Note: the PDK is modified. The flow below ran on IHP SG13G2 with a modified .lib file, in which the cells' delays, pin capacitances and power were randomly rescaled. The results are therefore not those of the original IHP SG13G2. The other PDK files (.lef, .gds, wire RC) are unchanged.

File: src/rtl/lockin_pkg.sv
// Shared types and constants for the lock-in I/Q demodulator.
package lockin_pkg;

    typedef enum logic [2:0] {
        IDLE,
        SETTLE,
        ACCUM,
        DRAIN,
        DONE
    } state_t;

    localparam int DEF_ADC_W = 14;
    localparam int DEF_NCO_W = 14;
    localparam int DEF_CNT_W = 24;
    localparam int DEF_ACC_W = DEF_ADC_W + DEF_NCO_W + DEF_CNT_W;

    // Saturation limits for a w-bit signed value (w <= 64), low w bits valid.
    function automatic logic [63:0] sat_max(input int w);
        return (64'd1 << (w - 1)) - 64'd1;
    endfunction

    function automatic logic [63:0] sat_min(input int w);
        return ~sat_max(w);
    endfunction

endpackage

File: src/rtl/lockin_iq_demod_mac.sv
// One-channel 2-stage signed multiply-accumulate with clear and enable.
// Saturating accumulation when LOCKIN_SATURATE_EN is defined, wrap otherwise.
module lockin_iq_demod_mac
    import lockin_pkg::*;
#(
    parameter int A_W   = DEF_ADC_W,
    parameter int B_W   = DEF_NCO_W,
    parameter int ACC_W = DEF_ACC_W
) (
    input  logic                    clk,
    input  logic                    rst,
    input  logic                    clr,
    input  logic                    en,
    input  logic signed [A_W-1:0]   a,
    input  logic signed [B_W-1:0]   b,
    output logic signed [ACC_W-1:0] acc,
    output logic                    clip
);

    localparam int P_W = A_W + B_W;

    logic signed [P_W-1:0]   a_x;
    logic signed [P_W-1:0]   b_x;
    logic signed [P_W-1:0]   prod;
    logic                    vld;
    logic signed [ACC_W-1:0] nxt;

    assign a_x = P_W'(a);
    assign b_x = P_W'(b);

`ifdef LOCKIN_SATURATE_EN
    localparam int S_W = ACC_W + 1;
    localparam logic signed [ACC_W-1:0] MAX_V = ACC_W'(sat_max(ACC_W));
    localparam logic signed [ACC_W-1:0] MIN_V = ACC_W'(sat_min(ACC_W));

    logic signed [ACC_W:0] sum;
    logic                  hi;
    logic                  lo;

    // One guard bit: differing top two bits mean the add left the range.
    assign sum  = S_W'(acc) + S_W'(prod);
    assign hi   = ~sum[ACC_W] & sum[ACC_W-1];
    assign lo   = sum[ACC_W] & ~sum[ACC_W-1];
    assign nxt  = hi ? MAX_V : (lo ? MIN_V : sum[ACC_W-1:0]);
    assign clip = vld & (hi | lo);
`else
    assign nxt  = acc + ACC_W'(prod);
    assign clip = 1'b0;
`endif

    always_ff @(posedge clk or posedge rst) begin
        if (rst) begin
            prod <= '0;
            vld  <= 1'b0;
            acc  <= '0;
        end else if (clr) begin
            prod <= '0;
            vld  <= 1'b0;
            acc  <= '0;
        end else begin
            prod <= a_x * b_x;
            vld  <= en;
            if (vld) begin
                acc <= nxt;
            end
        end
    end

endmodule

File: src/rtl/lockin_iq_demod.sv
// Lock-in I/Q demodulator: settle, accumulate adc*cos and adc*sin, report sums.
// Define LOCKIN_SATURATE_EN for saturating accumulators and a live overrange flag.
module lockin_iq_demod
    import lockin_pkg::*;
#(
    parameter int ADC_W = DEF_ADC_W,
    parameter int NCO_W = DEF_NCO_W,
    parameter int CNT_W = DEF_CNT_W,
    parameter int ACC_W = DEF_ACC_W
) (
    input  logic                    clk,
    input  logic                    reset,
    input  logic                    start,
    input  logic                    abort,
    input  logic [CNT_W-1:0]        n_samples,
    input  logic [CNT_W-1:0]        settle_cycles,
    input  logic signed [ADC_W-1:0] adc_i,
    input  logic                    adc_valid,
    input  logic signed [NCO_W-1:0] fsin_i,
    input  logic signed [NCO_W-1:0] fcos_i,
    input  logic                    nco_valid,
    output logic                    busy,
    output logic signed [ACC_W-1:0] i_acc_o,
    output logic signed [ACC_W-1:0] q_acc_o,
    output logic                    result_valid,
    output logic                    overrange
);

    localparam logic [CNT_W-1:0] ONE = CNT_W'(1);

    state_t                  state;
    state_t                  state_nx;
    logic [CNT_W-1:0]        cnt;
    logic [CNT_W-1:0]        n_lat;
    logic [CNT_W-1:0]        settle_lat;
    logic                    accept;
    logic                    go;
    logic                    clr;
    logic                    mac_en;
    logic                    cnt_inc;
    logic                    fin;
    logic                    clip_i;
    logic                    clip_q;
    logic signed [ACC_W-1:0] acc_i;
    logic signed [ACC_W-1:0] acc_q;

    assign accept = adc_valid & nco_valid;
    assign go     = (state == IDLE) & start & ~abort;
    assign busy   = (state != IDLE);

    always_comb begin
        state_nx = state;
        clr      = 1'b0;
        mac_en   = 1'b0;
        cnt_inc  = 1'b0;
        unique case (state)
            IDLE: begin
                if (go) begin
                    clr = 1'b1;
                    if (n_samples == '0) begin
                        state_nx = DONE;
                    end else if (settle_cycles == '0) begin
                        state_nx = ACCUM;
                    end else begin
                        state_nx = SETTLE;
                    end
                end
            end
            SETTLE: begin
                cnt_inc = accept;
                if (accept && cnt == settle_lat - ONE) begin
                    state_nx = ACCUM;
                end
            end
            ACCUM: begin
                cnt_inc = accept;
                mac_en  = accept;
                if (accept && cnt == n_lat - ONE) begin
                    state_nx = DRAIN;
                end
            end
            DRAIN: begin
                cnt_inc = 1'b1;
                if (cnt == ONE) begin
                    state_nx = DONE;
                end
            end
            DONE: begin
                state_nx = IDLE;
            end
            default: begin
                state_nx = IDLE;
            end
        endcase
        if (abort && state != IDLE) begin
            state_nx = IDLE;
            clr      = 1'b1;
            mac_en   = 1'b0;
        end
    end

    // fin adds the extra edge between DONE and the visible result.
    always_ff @(posedge clk or posedge reset) begin
        if (reset) begin
            state        <= IDLE;
            cnt          <= '0;
            n_lat        <= '0;
            settle_lat   <= '0;
            fin          <= 1'b0;
            result_valid <= 1'b0;
            i_acc_o      <= '0;
            q_acc_o      <= '0;
            overrange    <= 1'b0;
        end else begin
            state <= state_nx;
            if (state_nx != state) begin
                cnt <= '0;
            end else begin
                cnt <= cnt + {{(CNT_W-1){1'b0}}, cnt_inc};
            end
            if (go) begin
                n_lat      <= n_samples;
                settle_lat <= settle_cycles;
            end
            fin          <= (state == DONE) & ~abort;
            result_valid <= fin;
            if (fin) begin
                i_acc_o <= acc_i;
                q_acc_o <= acc_q;
            end
            if (go) begin
                overrange <= 1'b0;
            end else if (clip_i | clip_q) begin
                overrange <= 1'b1;
            end
        end
    end

    lockin_iq_demod_mac #(
        .A_W   (ADC_W),
        .B_W   (NCO_W),
        .ACC_W (ACC_W)
    ) u_mac_i (
        .clk  (clk),
        .rst  (reset),
        .clr  (clr),
        .en   (mac_en),
        .a    (adc_i),
        .b    (fcos_i),
        .acc  (acc_i),
        .clip (clip_i)
    );

    lockin_iq_demod_mac #(
        .A_W   (ADC_W),
        .B_W   (NCO_W),
        .ACC_W (ACC_W)
    ) u_mac_q (
        .clk  (clk),
        .rst  (reset),
        .clr  (clr),
        .en   (mac_en),
        .a    (adc_i),
        .b    (fsin_i),
        .acc  (acc_q),
        .clip (clip_q)
    );

endmodule

File: config.mk
export PLATFORM = ihp-sg13g2
export DESIGN_NAME = lockin_iq_demod
export DESIGN_NICKNAME = d
export VERILOG_FILES = /design/src/rtl/lockin_pkg.sv /design/src/rtl/lockin_iq_demod_mac.sv /design/src/rtl/lockin_iq_demod.sv
export SDC_FILE = /design/constraint.sdc
export NUM_CORES = 2
export LEC_CHECK = 0
export BUFFER_PORTS_ARGS = -buffer_cell sg13g2_buf_2
export CAP_MARGIN = 15
export CORE_UTILIZATION = 55
export CTS_BUF_LIST = sg13g2_buf_8
export DETAILED_ROUTE_END_ITERATION = 6
export LIB_FILES = /design/modified/sg13g2_stdcell_typ_1p20V_25C.lib
export PLACE_DENSITY = 0.72
export SLEW_MARGIN = 10
export SYNTH_ARGS = -nofsm -noshare
export SYNTH_HDL_FRONTEND = slang
export SYNTH_SLANG_ARGS = --single-unit
File: constraint.sdc
create_clock -name clk -period 22.9 [get_ports clk]
set_input_delay 1.145 -clock clk [delete_from_list [all_inputs] [get_ports clk]]
set_output_delay 1.145 -clock clk [all_outputs]
set_load 0.02 [all_outputs]
File: ihp-sg13g2_excerpts/config.mk
# From ihp-sg13g2/config.mk (excerpt)
# A value set with ?= is a default, which the design's own settings replace.
export DONT_USE_CELLS += \
sg13g2_lgcp_1 \
sg13g2_sighold \
sg13g2_slgcp_1 \
sg13g2_dfrbp_2
export IO_PLACER_V ?= Metal2
export IO_PLACER_H ?= Metal3
export CORE_MARGIN ?= 17.5
export PLACE_DENSITY ?= 0.65
export MIN_ROUTING_LAYER    ?= Metal2
export MAX_ROUTING_LAYER    ?= Metal5
File: ihp-sg13g2_excerpts/tech.lef
# From ihp-sg13g2/lef/sg13g2_tech.lef (excerpt)
LAYER Metal1
  TYPE ROUTING ;
  DIRECTION HORIZONTAL ;
  PITCH 0.42 ;
  WIDTH 0.16 ;
END Metal1
LAYER Metal2
  TYPE ROUTING ;
  DIRECTION VERTICAL ;
  PITCH 0.48 ;
  WIDTH 0.20 ;
END Metal2
LAYER Metal3
  TYPE ROUTING ;
  DIRECTION HORIZONTAL ;
  PITCH 0.42 ;
  WIDTH 0.20 ;
END Metal3
LAYER Metal4
  TYPE ROUTING ;
  DIRECTION VERTICAL ;
  PITCH 0.48 ;
  WIDTH 0.20 ;
END Metal4
LAYER Metal5
  TYPE ROUTING ;
  DIRECTION HORIZONTAL ;
  PITCH 0.42 ;
  WIDTH 0.20 ;
END Metal5
# From ihp-sg13g2/lef/sg13g2_stdcell.lef (excerpt)
SITE CoreSite
  CLASS CORE ;
  SIZE 0.48 BY 3.78 ;
END CoreSite
File: ihp-sg13g2_excerpts/setRC.tcl
# From ihp-sg13g2/setRC.tcl (excerpt)
# Resistance in kohm and capacitance in pF, per um of wire. Final timing uses extracted values instead.
set_layer_rc -layer Metal2 -resistance 2.53519E-03 -capacitance 1.69121E-04
set_layer_rc -layer Metal3 -resistance 1.54329E-03 -capacitance 1.82832E-04
set_layer_rc -layer Metal4 -resistance 6.31424E-04 -capacitance 1.66454E-04
set_layer_rc -layer Metal5 -resistance 6.84051E-04 -capacitance 8.57431E-05
set_wire_rc -signal -resistance 2.07259E-03 -capacitance 1.73072E-04
set_wire_rc -clock -resistance 2.48603E-03 -capacitance 1.44812E-04
File: ihp-sg13g2_excerpts/modified/cells.lib
/* Modified .lib (not the original IHP SG13G2 values) */
/* An excerpt, not the whole library; the values are the modified ones that the flow read. Cells:
   for some kinds of gate, the type with the most instances after synthesis. Some cells of the worst
   setup path after synthesis are included. Some of that path's arcs have their delay table, with
   only the index points near the path's slews and loads. Where several tables fit an arc's edges,
   the slowest sets its delay; tables that set no delay on this path are left out. Further tables
   are examples, with their first few index points only. Other cells, attributes and tables are
   omitted. */
/* /design/modified/sg13g2_stdcell_typ_1p20V_25C.lib (modified) */
library (sg13g2_stdcell_typ_1p20V_25C) {
  delay_model : table_lookup;
  capacitive_load_unit (1,pf);
  leakage_power_unit : "1pW";
  time_unit : "1ns";
  voltage_unit : "1V";
  input_threshold_pct_fall : 50;
  input_threshold_pct_rise : 50;
  nom_voltage : 1.2;
  output_threshold_pct_fall : 50;
  output_threshold_pct_rise : 50;
  slew_lower_threshold_pct_fall : 20;
  slew_lower_threshold_pct_rise : 20;
  slew_upper_threshold_pct_fall : 80;
  slew_upper_threshold_pct_rise : 80;
  power_lut_template (POWER_7x7ds1) {
    variable_1 : input_transition_time;
    variable_2 : total_output_net_capacitance;
  }
  lu_table_template (TIMING_DELAY_7x7ds1) {
    variable_1 : input_net_transition;
    variable_2 : total_output_net_capacitance;
  }
  power_lut_template (passive_POWER_7x1ds1) {
    variable_1 : input_transition_time;
  }
  cell (sg13g2_a21oi_1) {
    area : 9.072;
    cell_leakage_power : 64.1071;
    pin (Y) {
      direction : "output";
      function : "!((A1*A2)+B1)";
      max_capacitance : 0.3;
    }
    pin (A1) {
      direction : "input";
      capacitance : 0.00262211;
      rise_capacitance : 0.00259775;
      fall_capacitance : 0.00264647;
    }
    pin (A2) {
      direction : "input";
      capacitance : 0.00265306;
      rise_capacitance : 0.00269336;
      fall_capacitance : 0.00261275;
    }
    pin (B1) {
      direction : "input";
      capacitance : 0.00250411;
      rise_capacitance : 0.00256546;
      fall_capacitance : 0.00244278;
    }
  }
  cell (sg13g2_a22oi_1) {
    area : 10.8486;
    pin (Y) {
      direction : "output";
      function : "!((A1*A2)+(B1*B2))";
      max_capacitance : 0.3;
      timing () {
        related_pin : "A1";
        timing_sense : negative_unate;
        timing_type : combinational;
        when : "(A2 * B1)";
        cell_fall (TIMING_DELAY_7x7ds1) {
          index_1 ("0.0186, 0.0966, 0.174");
          index_2 ("0.001, 0.0234");
          values ( \
            "0.0791901, 0.248613", \
            "0.135433, 0.323442", \
            "0.171711, 0.390032" \
          );
        }
      }
    }
    pin (A1) {
      direction : "input";
      capacitance : 0.00270014;
      rise_capacitance : 0.0026801;
      fall_capacitance : 0.00272019;
    }
    pin (A2) {
      direction : "input";
      capacitance : 0.00269325;
      rise_capacitance : 0.00273794;
      fall_capacitance : 0.00264857;
    }
    pin (B1) {
      direction : "input";
      capacitance : 0.00264295;
      rise_capacitance : 0.00276229;
      fall_capacitance : 0.00252361;
    }
    pin (B2) {
      direction : "input";
      capacitance : 0.00262339;
      rise_capacitance : 0.00267855;
      fall_capacitance : 0.00256824;
    }
  }
  cell (sg13g2_and2_1) {
    area : 9.072;
    cell_leakage_power : 96.327;
    pin (X) {
      direction : "output";
      function : "(A*B)";
      max_capacitance : 0.3;
      timing () {
        related_pin : "A";
        timing_sense : positive_unate;
        timing_type : combinational;
        cell_rise (TIMING_DELAY_7x7ds1) {
          index_1 ("0.0186, 0.0966");
          index_2 ("0.001, 0.0234, 0.039");
          values ( \
            "0.12265, 0.249902, 0.330752", \
            "0.182201, 0.311253, 0.391963" \
          );
        }
      }
    }
    pin (A) {
      direction : "input";
      capacitance : 0.00269511;
      rise_capacitance : 0.00269703;
      fall_capacitance : 0.00269318;
    }
    pin (B) {
      direction : "input";
      capacitance : 0.00268829;
      rise_capacitance : 0.00274487;
      fall_capacitance : 0.0026317;
    }
  }
  cell (sg13g2_buf_1) {
    area : 7.2576;
    cell_leakage_power : 55.1585;
    pin (X) {
      direction : "output";
      function : "A";
      max_capacitance : 0.3;
    }
    pin (A) {
      direction : "input";
      capacitance : 0.00183335;
      rise_capacitance : 0.00185711;
      fall_capacitance : 0.00180958;
    }
  }
  cell (sg13g2_buf_2) {
    area : 9.072;
    pin (X) {
      direction : "output";
      function : "A";
      max_capacitance : 0.6;
      timing () {
        related_pin : "A";
        timing_sense : positive_unate;
        timing_type : combinational;
        cell_rise (TIMING_DELAY_7x7ds1) {
          index_1 ("0.174, 0.3294");
          index_2 ("0.001, 0.0468");
          values ( \
            "0.197791, 0.319921", \
            "0.256691, 0.385925" \
          );
        }
      }
    }
    pin (A) {
      direction : "input";
      capacitance : 0.0021216;
      rise_capacitance : 0.00215703;
      fall_capacitance : 0.00208617;
    }
  }
  cell (sg13g2_dfrbpq_1) {
    area : 48.9888;
    cell_leakage_power : 224.627;
    pin (Q) {
      direction : "output";
      function : "IQ";
      max_capacitance : 0.3;
      timing () {
        related_pin : "CLK";
        timing_sense : non_unate;
        timing_type : rising_edge;
        cell_rise (TIMING_DELAY_7x7ds1) {
          index_1 ("0.0186, 0.0966");
          index_2 ("0.001, 0.0234, 0.039");
          values ( \
            "0.251662, 0.356705, 0.426444", \
            "0.312152, 0.41812, 0.488046" \
          );
        }
      }
    }
    pin (CLK) {
      direction : "input";
      capacitance : 0.00246502;
      rise_capacitance : 0.00264272;
      fall_capacitance : 0.00225769;
      internal_power () {
        rise_power (passive_POWER_7x1ds1) {
          index_1 ("0.0186, 0.0966");
          values ( \
            "0.0102735, 0.00991427" \
          );
        }
      }
    }
    pin (D) {
      direction : "input";
      capacitance : 0.00126346;
      rise_capacitance : 0.00125448;
      fall_capacitance : 0.00127245;
    }
    pin (RESET_B) {
      direction : "input";
      capacitance : 0.00452713;
      rise_capacitance : 0.00453597;
      fall_capacitance : 0.00451976;
    }
    ff (IQ,IQN) {
      clear : "RESET_B'";
      clocked_on : "CLK";
      next_state : "D";
    }
  }
  cell (sg13g2_inv_1) {
    area : 5.4432;
    cell_leakage_power : 35.9118;
    pin (Y) {
      direction : "output";
      function : "!(A)";
      max_capacitance : 0.3;
      timing () {
        related_pin : "A";
        timing_sense : negative_unate;
        timing_type : combinational;
        cell_rise (TIMING_DELAY_7x7ds1) {
          index_1 ("0.0186, 0.0966");
          index_2 ("0.001, 0.0234");
          values ( \
            "0.0316696, 0.130741", \
            "0.0613434, 0.196164" \
          );
        }
      }
    }
    pin (A) {
      direction : "input";
      capacitance : 0.00240866;
      rise_capacitance : 0.00245213;
      fall_capacitance : 0.0023652;
    }
  }
  cell (sg13g2_mux2_1) {
    area : 18.144;
    cell_leakage_power : 113.316;
    pin (X) {
      direction : "output";
      function : "(!S*A0)+(S*A1)";
      max_capacitance : 0.3;
      timing () {
        related_pin : "A0";
        timing_sense : positive_unate;
        timing_type : combinational;
        cell_fall (TIMING_DELAY_7x7ds1) {
          index_1 ("0.0186, 0.0966");
          index_2 ("0.001, 0.0234");
          values ( \
            "0.190483, 0.336367", \
            "0.252415, 0.400436" \
          );
        }
      }
    }
    pin (A0) {
      direction : "input";
      capacitance : 0.00289177;
      rise_capacitance : 0.00293593;
      fall_capacitance : 0.0028476;
    }
    pin (A1) {
      direction : "input";
      capacitance : 0.00299999;
      rise_capacitance : 0.00304398;
      fall_capacitance : 0.00295601;
    }
    pin (S) {
      direction : "input";
      capacitance : 0.00525232;
      rise_capacitance : 0.00530045;
      fall_capacitance : 0.00520419;
    }
  }
  cell (sg13g2_nand2_1) {
    area : 7.2576;
    cell_leakage_power : 30.8733;
    pin (Y) {
      direction : "output";
      function : "!(A*B)";
      max_capacitance : 0.3;
      internal_power () {
        related_pin : "B";
        rise_power (POWER_7x7ds1) {
          index_1 ("0.0186, 0.0966");
          index_2 ("0.001, 0.0234");
          values ( \
            "0.00220587, 0.00237271", \
            "0.00203336, 0.00221878" \
          );
        }
      }
    }
    pin (A) {
      direction : "input";
      capacitance : 0.00337654;
      rise_capacitance : 0.00342534;
      fall_capacitance : 0.00332774;
    }
    pin (B) {
      direction : "input";
      capacitance : 0.0034844;
      rise_capacitance : 0.00362236;
      fall_capacitance : 0.00334643;
    }
  }
  cell (sg13g2_nand2b_1) {
    area : 9.072;
    pin (Y) {
      direction : "output";
      function : "!(!A_N*B)";
      max_capacitance : 0.3;
      timing () {
        related_pin : "A_N";
        timing_sense : positive_unate;
        timing_type : combinational;
        cell_fall (TIMING_DELAY_7x7ds1) {
          index_1 ("0.0186, 0.0966");
          index_2 ("0.001, 0.0234");
          values ( \
            "0.12718, 0.322133", \
            "0.192562, 0.388719" \
          );
        }
      }
    }
    pin (A_N) {
      direction : "input";
      capacitance : 0.00262335;
      rise_capacitance : 0.00265836;
      fall_capacitance : 0.00258834;
    }
    pin (B) {
      direction : "input";
      capacitance : 0.00353968;
      rise_capacitance : 0.00367814;
      fall_capacitance : 0.00340124;
    }
  }
  cell (sg13g2_nor2_1) {
    area : 7.2576;
    cell_leakage_power : 43.1202;
    pin (Y) {
      direction : "output";
      function : "!(A+B)";
      max_capacitance : 0.3;
    }
    pin (A) {
      direction : "input";
      capacitance : 0.00322312;
      rise_capacitance : 0.00319291;
      fall_capacitance : 0.00325333;
    }
    pin (B) {
      direction : "input";
      capacitance : 0.0030942;
      rise_capacitance : 0.00317234;
      fall_capacitance : 0.00301606;
    }
  }
  cell (sg13g2_nor3_2) {
    area : 16.3296;
    pin (Y) {
      direction : "output";
      function : "!(A+B+C)";
      max_capacitance : 0.6;
      timing () {
        related_pin : "A";
        timing_sense : negative_unate;
        timing_type : combinational;
        cell_rise (TIMING_DELAY_7x7ds1) {
          index_1 ("0.0186, 0.0966, 0.174, 0.3294");
          index_2 ("0.001, 0.0468");
          values ( \
            "0.104032, 0.409024", \
            "0.141387, 0.449788", \
            "0.163565, 0.482176", \
            "0.191514, 0.540576" \
          );
        }
      }
    }
    pin (A) {
      direction : "input";
      capacitance : 0.00610527;
      rise_capacitance : 0.00603554;
      fall_capacitance : 0.006175;
    }
    pin (B) {
      direction : "input";
      capacitance : 0.00609691;
      rise_capacitance : 0.00609516;
      fall_capacitance : 0.00609865;
    }
    pin (C) {
      direction : "input";
      capacitance : 0.00590616;
      rise_capacitance : 0.00608774;
      fall_capacitance : 0.00572457;
    }
  }
  cell (sg13g2_o21ai_1) {
    area : 9.072;
    cell_leakage_power : 96.2464;
    pin (Y) {
      direction : "output";
      function : "!((A1+A2)*B1)";
      max_capacitance : 0.3;
      timing () {
        related_pin : "A1";
        timing_sense : negative_unate;
        timing_type : combinational;
        cell_rise (TIMING_DELAY_7x7ds1) {
          index_1 ("0.0186, 0.0966");
          index_2 ("0.001, 0.0234, 0.039");
          values ( \
            "0.090236, 0.301896, 0.446828", \
            "0.12872, 0.345643, 0.490957" \
          );
        }
      }
    }
    pin (A1) {
      direction : "input";
      capacitance : 0.00279839;
      rise_capacitance : 0.00287527;
      fall_capacitance : 0.0027215;
    }
    pin (A2) {
      direction : "input";
      capacitance : 0.0027727;
      rise_capacitance : 0.00292786;
      fall_capacitance : 0.00261754;
    }
    pin (B1) {
      direction : "input";
      capacitance : 0.00266399;
      rise_capacitance : 0.00273868;
      fall_capacitance : 0.0025893;
    }
  }
  cell (sg13g2_or2_1) {
    area : 9.072;
    cell_leakage_power : 68.937;
    pin (X) {
      direction : "output";
      function : "(A+B)";
      max_capacitance : 0.3;
      timing () {
        related_pin : "A";
        timing_sense : positive_unate;
        timing_type : combinational;
        cell_rise (TIMING_DELAY_7x7ds1) {
          index_1 ("0.0186, 0.0966, 0.174");
          index_2 ("0.001, 0.0234, 0.039");
          values ( \
            "0.060876, 0.132128, 0.179036", \
            "0.101013, 0.17283, 0.219795", \
            "0.126897, 0.199653, 0.246574" \
          );
        }
      }
    }
    pin (A) {
      direction : "input";
      capacitance : 0.001975;
      rise_capacitance : 0.00196744;
      fall_capacitance : 0.00198255;
    }
    pin (B) {
      direction : "input";
      capacitance : 0.0018377;
      rise_capacitance : 0.00187917;
      fall_capacitance : 0.00179622;
    }
  }
  cell (sg13g2_tielo) {
    area : 7.2576;
    cell_leakage_power : 39.3366;
    pin (L_LO) {
      direction : "output";
      function : "0";
    }
  }
  cell (sg13g2_xnor2_1) {
    area : 14.5152;
    cell_leakage_power : 77.9068;
    pin (Y) {
      direction : "output";
      function : "!(A^B)";
      max_capacitance : 0.3;
      timing () {
        related_pin : "B";
        timing_sense : positive_unate;
        timing_type : combinational;
        when : "A";
        cell_rise (TIMING_DELAY_7x7ds1) {
          index_1 ("0.0966, 0.174");
          index_2 ("0.001, 0.0234");
          values ( \
            "0.113374, 0.190588", \
            "0.137497, 0.215722" \
          );
        }
      }
      timing () {
        related_pin : "B";
        timing_sense : non_unate;
        timing_type : combinational;
        cell_rise (TIMING_DELAY_7x7ds1) {
          index_1 ("0.0966, 0.174");
          index_2 ("0.001, 0.0234, 0.039");
          values ( \
            "0.0852462, 0.244332, 0.346386", \
            "0.105301, 0.283062, 0.38621" \
          );
        }
      }
      internal_power () {
        related_pin : "B";
        rise_power (POWER_7x7ds1) {
          index_1 ("0.0186, 0.0966, 0.174");
          index_2 ("0.001, 0.0234, 0.039");
          values ( \
            "0.00906831, 0.00903062, 0.00882489", \
            "0.00868392, 0.00886364, 0.00881996", \
            "0.00869028, 0.00887953, 0.00881684" \
          );
        }
      }
    }
    pin (A) {
      direction : "input";
      capacitance : 0.00635262;
      rise_capacitance : 0.00639013;
      fall_capacitance : 0.00631512;
    }
    pin (B) {
      direction : "input";
      capacitance : 0.00574979;
      rise_capacitance : 0.00577386;
      fall_capacitance : 0.00572572;
    }
  }
}
# results with the modified .lib
; ---- Word level (Yosys, flattened, before mapping)
; Index checks and enable logic that the tools add are counted.
[op_classes]
n_addsub = 5
multipliers = 2
n_eq_ne = 8
muxes = 23
bitwise = 5
n_reduce_logical = 9
[ops]
columns = operator, n
row1 = 2-to-1 mux 52 bit, 4
row2 = adder 52 x 28 -> 52 bit, 2
row3 = multiplier 14 x 14 -> 28 bit, 2
row4 = 2-to-1 mux 28 bit, 2
row5 = equality test 24 bit, 2
row6 = logical NOT 24 bit, 2
row7 = "subtractor 24 x 1 -> 24 bit, second input constant", 2
row8 = adder 24 x 1 -> 24 bit, 1
row9 = "equality test 24 x 1 -> 1 bit, second input constant", 1
row10 = 2-to-1 mux 24 bit, 1
row11 = 2-to-1 mux 3 bit, 6
row12 = case mux 3 bit (4 select lines), 1
row13 = 2-to-1 mux 1 bit, 7
row14 = "equality test 3 x 2 -> 1 bit, second input constant", 2
row15 = AND 1 bit, 4
row16 = "equality test 3 x 1 -> 1 bit, second input constant", 1
row17 = "equality test 3 bit, second input constant", 1
row18 = logical AND 1 bit, 3
row19 = logical NOT 3 bit, 1
row20 = inequality test 3 bit, 1
row21 = nonzero test 3 bit, 1
row22 = 2-to-1 mux 2 bit, 1
row23 = case mux 1 bit (2 select lines), 1
row24 = nonzero test 2 bit, 1
row25 = other kinds (2), 2
[totals]
regBits = 343
in_bits = 96
output_inout_bits = 107
wordCells = 66

; ---- Longest topological paths before layout
[depth]
word_depth = 8
ltp_mapped = 37
depth_no_buf = 26

; ---- Cells and area by module
; Synthesis repeated with hierarchy kept, for this count alone.
[hier_totals]
hier_cells = 6116
area_unflattened_um2 = 77001.7
[modules_own_cells]
columns = module, n_inst, cells_each, area_each_um2, seq_area_each_um2
row1 = lockin_iq_demod_mac, 2, 2606, 29585.1, 3968.1
row2 = lockin_iq_demod, 1, 904, 17831.5, 8916.0

; ---- Worst setup path after synthesis
; Ideal clock, no wire load.
[synth_path]
path_kind = input-to-reg
from = input adc_i[2]
to = register u_mac_i.prod[27]
setup_time_ps = 222
arrival_ps = 7719
path_slack_ps = 14959
path_stages = 35
path_buffers = 9
cell_sequence = buf_8 -> buf_16 -> nand2_1 -> xor2_1 -> xnor2_1 -> mux2_1 -> buf_8 -> xnor2_1 -> buf_8 -> nand2b_1 -> mux2_1 -> a22oi_1 -> buf_2 -> a221oi_1 -> mux2_1 -> a21o_1 -> a221oi_1 -> a22oi_1 -> buf_4 -> a22oi_1 -> buf_8 -> o21ai_1 -> a22oi_1 -> a21o_1 -> buf_8 -> a22oi_1 -> nor3_2 -> nor3_2 -> a221oi_1 -> buf_2 -> nand2b_1 -> a21oi_2 -> o21ai_1 -> xnor2_1 -> nor2_1
[synth_via]
elab_chain_cells = 2
[synth_lines]
columns = element, line
row1 = start: declaration, lockin_iq_demod.sv:17  ; input logic signed [ADC_W-1:0] adc_i,
row2 = multiplier 14 x 14 -> 28 bit, lockin_iq_demod_mac.sv:61  ; prod <= a_x * b_x;
row3 = 2-to-1 mux 28 bit, lockin_iq_demod_mac.sv:56  ; end else if (clr) begin
row4 = end signal: assignment, lockin_iq_demod_mac.sv:61
row5 = end: declaration, lockin_iq_demod_mac.sv:24  ; logic signed [P_W-1:0] prod;
; No other way between the ends.
; A chain may end at the register's enable or synchronous reset.

; ---- Final worst setup path
[layout_path]
from = input adc_i[6]
to = register u_mac_i.prod[27]
; The elaborated chain is that of the path after synthesis.

; ---- Cells and area after synthesis, for the excerpt's cell types
[synth_cell_usage]
columns = cell, n, area_um2
row1 = nand2_1, 792, 5748.0
row2 = xnor2_1, 735, 10668.7
row3 = nor2_1, 577, 4187.6
row4 = o21ai_1, 499, 4526.9
row5 = buf_1, 498, 3614.3
row6 = dfrbpq_1, 342, 16754.2
row7 = a21oi_1, 272, 2467.6
row8 = mux2_1, 198, 3592.5
row9 = buf_2, 170, 1542.2
row10 = a22oi_1, 138, 1497.1
row11 = and2_1, 135, 1224.7
row12 = inv_1, 135, 734.8
row13 = nand2b_1, 126, 1143.1
row14 = or2_1, 105, 952.6
row15 = nor3_2, 12, 196.0
row16 = tielo, 1, 7.3
row17 = types not in the excerpt (24), 1342, 17721.2
row18 = total, 6077, 76578.8

; ---- Slew, load and delay along the worst setup path after synthesis
; Ideal clock, no wire load.
[synth_path_start]
path_kind = input-to-reg
port_arrival_ns = 1.1450
[synth_arcs]
columns = cell, pins, edges, input_slew_ns, output_load_pF, arc_delay_ns, t_out_ns
row1 = buf_8, A->X, fall->fall, 0.0000, 0.0193, 0.1018, 1.2468
row2 = buf_16, A->X, fall->fall, 0.0373, 0.0472, 0.1348, 1.3816
row3 = nand2_1, A->Y, fall->rise, 0.0426, 0.0066, 0.0950, 1.4766
row4 = xor2_1, A->X, rise->rise, 0.0908, 0.0117, 0.1914, 1.6680
row5 = xnor2_1, B->Y, rise->rise, 0.1444, 0.0167, 0.2174, 1.8854
row6 = mux2_1, S->X, rise->fall, 0.2034, 0.0068, 0.4237, 2.3091
row7 = buf_8, A->X, fall->fall, 0.0922, 0.0280, 0.1810, 2.4902
row8 = xnor2_1, A->Y, fall->fall, 0.0478, 0.0068, 0.1239, 2.6141
row9 = buf_8, A->X, fall->fall, 0.0846, 0.0240, 0.1725, 2.7866
row10 = nand2b_1, A_N->Y, fall->fall, 0.0449, 0.0028, 0.1653, 2.9519
row11 = mux2_1, A0->X, fall->fall, 0.0777, 0.0027, 0.2487, 3.2007
row12 = a22oi_1, A1->Y, fall->rise, 0.0699, 0.0022, 0.1414, 3.3421
row13 = [11 not listed], --, --, --, --, --, --
row14 = a21o_1, A2->X, rise->rise, 0.1600, 0.0070, 0.2799, 5.9235
row15 = buf_8, A->X, rise->rise, 0.0858, 0.0081, 0.1533, 6.0768
row16 = a22oi_1, A1->Y, rise->fall, 0.0353, 0.0062, 0.1313, 6.2081
row17 = nor3_2, A->Y, fall->rise, 0.1185, 0.0220, 0.2902, 6.4983
row18 = nor3_2, B->Y, rise->fall, 0.2698, 0.0049, 0.1343, 6.6326
row19 = a221oi_1, C1->Y, fall->rise, 0.0922, 0.0022, 0.1717, 6.8043
row20 = buf_2, A->X, rise->rise, 0.1777, 0.0116, 0.2276, 7.0319
row21 = nand2b_1, A_N->Y, rise->rise, 0.0707, 0.0054, 0.1770, 7.2089
row22 = a21oi_2, A2->Y, rise->fall, 0.1118, 0.0057, 0.1487, 7.3576
row23 = o21ai_1, A1->Y, fall->rise, 0.0828, 0.0058, 0.1680, 7.5256
row24 = xnor2_1, B->Y, rise->rise, 0.1340, 0.0032, 0.1326, 7.6582
row25 = nor2_1, B->Y, rise->fall, 0.0853, 0.0013, 0.0611, 7.7193
[synth_capture]
arrival_ns = 7.7193
required_time_ns = 22.6781
path_slack_ns = 14.9589

# results with the modified .lib
==> results.sh <==
export IMPL_fin_crit_ps=9965
export IMPL_clk_latency_ps=560
export IMPL_final_hold_viol_count=0
export IMPL_rsz0062_at_grt="false"
export IMPL_gp_congestion=0.5053
export IMPL_yosys_register_bits=342
export IMPL_vias=37900
export IMPL_slew_violations=0
export IMPL_routed_wl_um=146700
export IMPL_coreArea_sq_mm=0.1380
export IMPL_routed_wl_metal4_um=7624
export IMPL_clockRootBuffer="buf_8"
export IMPL_fin_crit_sh=0.4352
export IMPL_cp_arrival_ps=10320
export IMPL_fin_nets=5988
export IMPL_ys_types=40
export IMPL_crit_path_top_delay_cell="a221oi_1"
export IMPL_ys_seq_area_frac=0.2188
export IMPL_io_pins=203
export IMPL_critical_path_class="primary input to flop"
export IMPL_p_total_w=0.003477
export IMPL_grt_pass1_wl_um=230000
export IMPL_clk_pin_slew_ps=50
export IMPL_numCtsBuffers=53
export IMPL_grt_pass1_vias=35800
export IMPL_fin_tns_setup_ps=0
export IMPL_yosysWarnings=1
export IMPL_die_h_um=408.2
export IMPL_htree_levels=3
export IMPL_fillers=8103
export IMPL_grtUsageTotal=0.1109
export IMPL_skew_ps=36.14
export IMPL_maxSlewHeadroom=0.6810
export IMPL_leakage_nw=2750
export IMPL_drt_iter0_markers=2316
export IMPL_synth_flop_cell="dfrbpq_1"
export IMPL_rr_worst_depth=26
export IMPL_ctsLongestPathBuffers=3
export IMPL_initial_core_util=0.5550
export IMPL_dieArea_sq_mm=0.1666
export IMPL_synth_common_cells="792 x nand2_1, 735 x xnor2_1, 577 x nor2_1"
export IMPL_cts_sinks=342
export IMPL_top_layer="Metal5"
export IMPL_netlist_area_sq_mm=0.07658
export IMPL_routedWlPerCell_um=24.87
export IMPL_rows=98
export IMPL_worst_ep_required_time_ps=23250
export IMPL_drive_gt1_frac=0.05510
export IMPL_cellPowerDensity_mw_per_mm2=47.05
export IMPL_cts_repair_resized=0
export IMPL_synth_most_common_cell="nand2_1"
export IMPL_antenna_found_initial=0
export IMPL_setup_viol=0
export IMPL_pre_cts_ws_ps=12550
export IMPL_multi_input_comb_area_sq_mm=0.05035
export IMPL_synth_area_leader_cell="dfrbpq_1"
export IMPL_portBuffers=201
export IMPL_cts_post_setup_buffers_inserted=0
export IMPL_grt_max_degree=9
export IMPL_regArea_sq_mm=0.01675
export IMPL_viasPerCell=6.425
export IMPL_overflow=0
export IMPL_syn2layout_area_growth_pct=-3.499
export IMPL_wl_metal3_um=64160
export IMPL_cp_start_kind="primary input"
export IMPL_path_max_fanout=8
export IMPL_diodes=0
export IMPL_dp_hpwl_um=122600
export IMPL_die_x_um=408.2
export IMPL_clock_fmax_mhz=100.3
export IMPL_hold_buffers=0
export IMPL_max_stage_delay_ps=510
export IMPL_syn_inst=6077
export IMPL_max_cap_violations=0
export IMPL_cts_tree="done"
export IMPL_worst_slack_ps=12930
export IMPL_firstDrtPassIters=6
export IMPL_cp_end_kind="flop"
export IMPL_holdCritPathClass="flop to flop"
export IMPL_outcome="finished clean"
export IMPL_avgSynthCellArea_sq_um=12.60
export IMPL_synth_area_top_cells="dfrbpq_1 22%, xnor2_1 14%, nand2_1 7.5%"
export IMPL_syn_nets=6173
export IMPL_taps=0
export IMPL_drv_fanout=0
export IMPL_drc=0
export IMPL_peakVddDrop_uv=3666
export IMPL_tightest_slew_ps=799.9
export IMPL_hold_path_depth=2
export IMPL_ant_nets=0
export IMPL_synth_top_cell_area_share=0.2188
export IMPL_wl_metal2_um=74720
kinds of logic (layout without fill, tap and decap cells):
family	Yosys count	after routing	share of synthesized area
AOI/OAI and AO/OA	1096	1096	0.1440
xor gates and xnor gates	1035	1035	0.1962
buffers and inverters	968	789	0.1237
DFF	342	342	0.2188
muxes	199	199	0.04741
other	1	1	0.00009477
and+or+nand+nor	2436	2436	0.2698
layout make-up:
cell class | instances | share of cell area
Clock buffer | 58 | 0.01851
Inverter | 137 | 0.01014
Tie cell | 1 | 0.00009820
Multi-Input combinational cell | 4766 | 0.6813
Clock inverter | 3 | 0.0003192
Timing Repair Buffer | 591 | 0.06297
Sequential cell | 342 | 0.2267
cell usage in the layout, fill, tap and decap left out, types with 105 or more instances in the layout:
cell type	instances
nor3_1	120
nor2_1	577
a21oi_1	272
nand2_1	792
and2_1	135
xor2_1	300
buf_1	390
xnor2_1	735
o21ai_1	499
nand2b_1	126
nand3_1	135
buf_2	201
or2_1	105
dfrbpq_1	342
a22oi_1	138
mux2_1	198
nand4_1	106
inv_1	136
per-layer routing:
layer	GRT usage	vias up
Metal3	0.1745	1072
Metal2	0.2736	17080
Metal1	-	19730
Metal5	0.0001846	-
Metal4	0.004311	16
worst max-delay path, delay by kind of cell:
kind / cells / cell delay (ps)
AOI/OAI and AO/OA: 11 / 3130
and+or+nand+nor: 10 / 2970
buffers and inverters: 7 / 2260
xor gates and xnor gates: 4 / 810
flip-flops by register name (all words and copies together), names as in the netlist:
signal and count:
i_acc_o 52, q_acc_o 52, u_mac_i.acc 52, u_mac_q.acc 52, u_mac_i.prod 28, u_mac_q.prod 28
cnt 24, n_lat 24, settle_lat 24, state 3, fin 1, result_valid 1
u_mac_q.vld 1
path summary, 6_finish.rpt:
check	from	end	slack [ps]
setup / recovery	adc_i[6]	u_mac_i.prod[27]	12930
hold / removal	u_mac_q.acc[51]	u_mac_q.acc[51]	540
setup reg to reg	u_mac_i.acc[0]	u_mac_i.acc[49]	14700
hold reg to reg	u_mac_q.acc[51]	u_mac_q.acc[51]	540
max in group asynchronous	reset	i_acc_o[11]	19170
min in group asynchronous	reset	settle_lat[14]	1250
per-stage QoR:
step                utilization  hold slack [ps]  instance area [sq um]  cells
floorplan                     -            310.8                  76580   6077
global placement         0.5255            500.3                  72510   5837
detailed placement       0.5255            500.9                  72510   5837
CTS                      0.5356            537.0                  73900   5898
global route             0.5356            567.6                  73900   5898
finish                   0.5356            536.4                  73900   5898
power by group:
| part | internal [W] | switching [W] |
|---|---|---|
| sequential | 0.000904 | 0.0000686 |
| clock | 0.000176 | 0.000135 |
| combinational | 0.00100 | 0.00119 |
| total | 0.00208 | 0.00139 |
(Power assumes the default switching activity.)
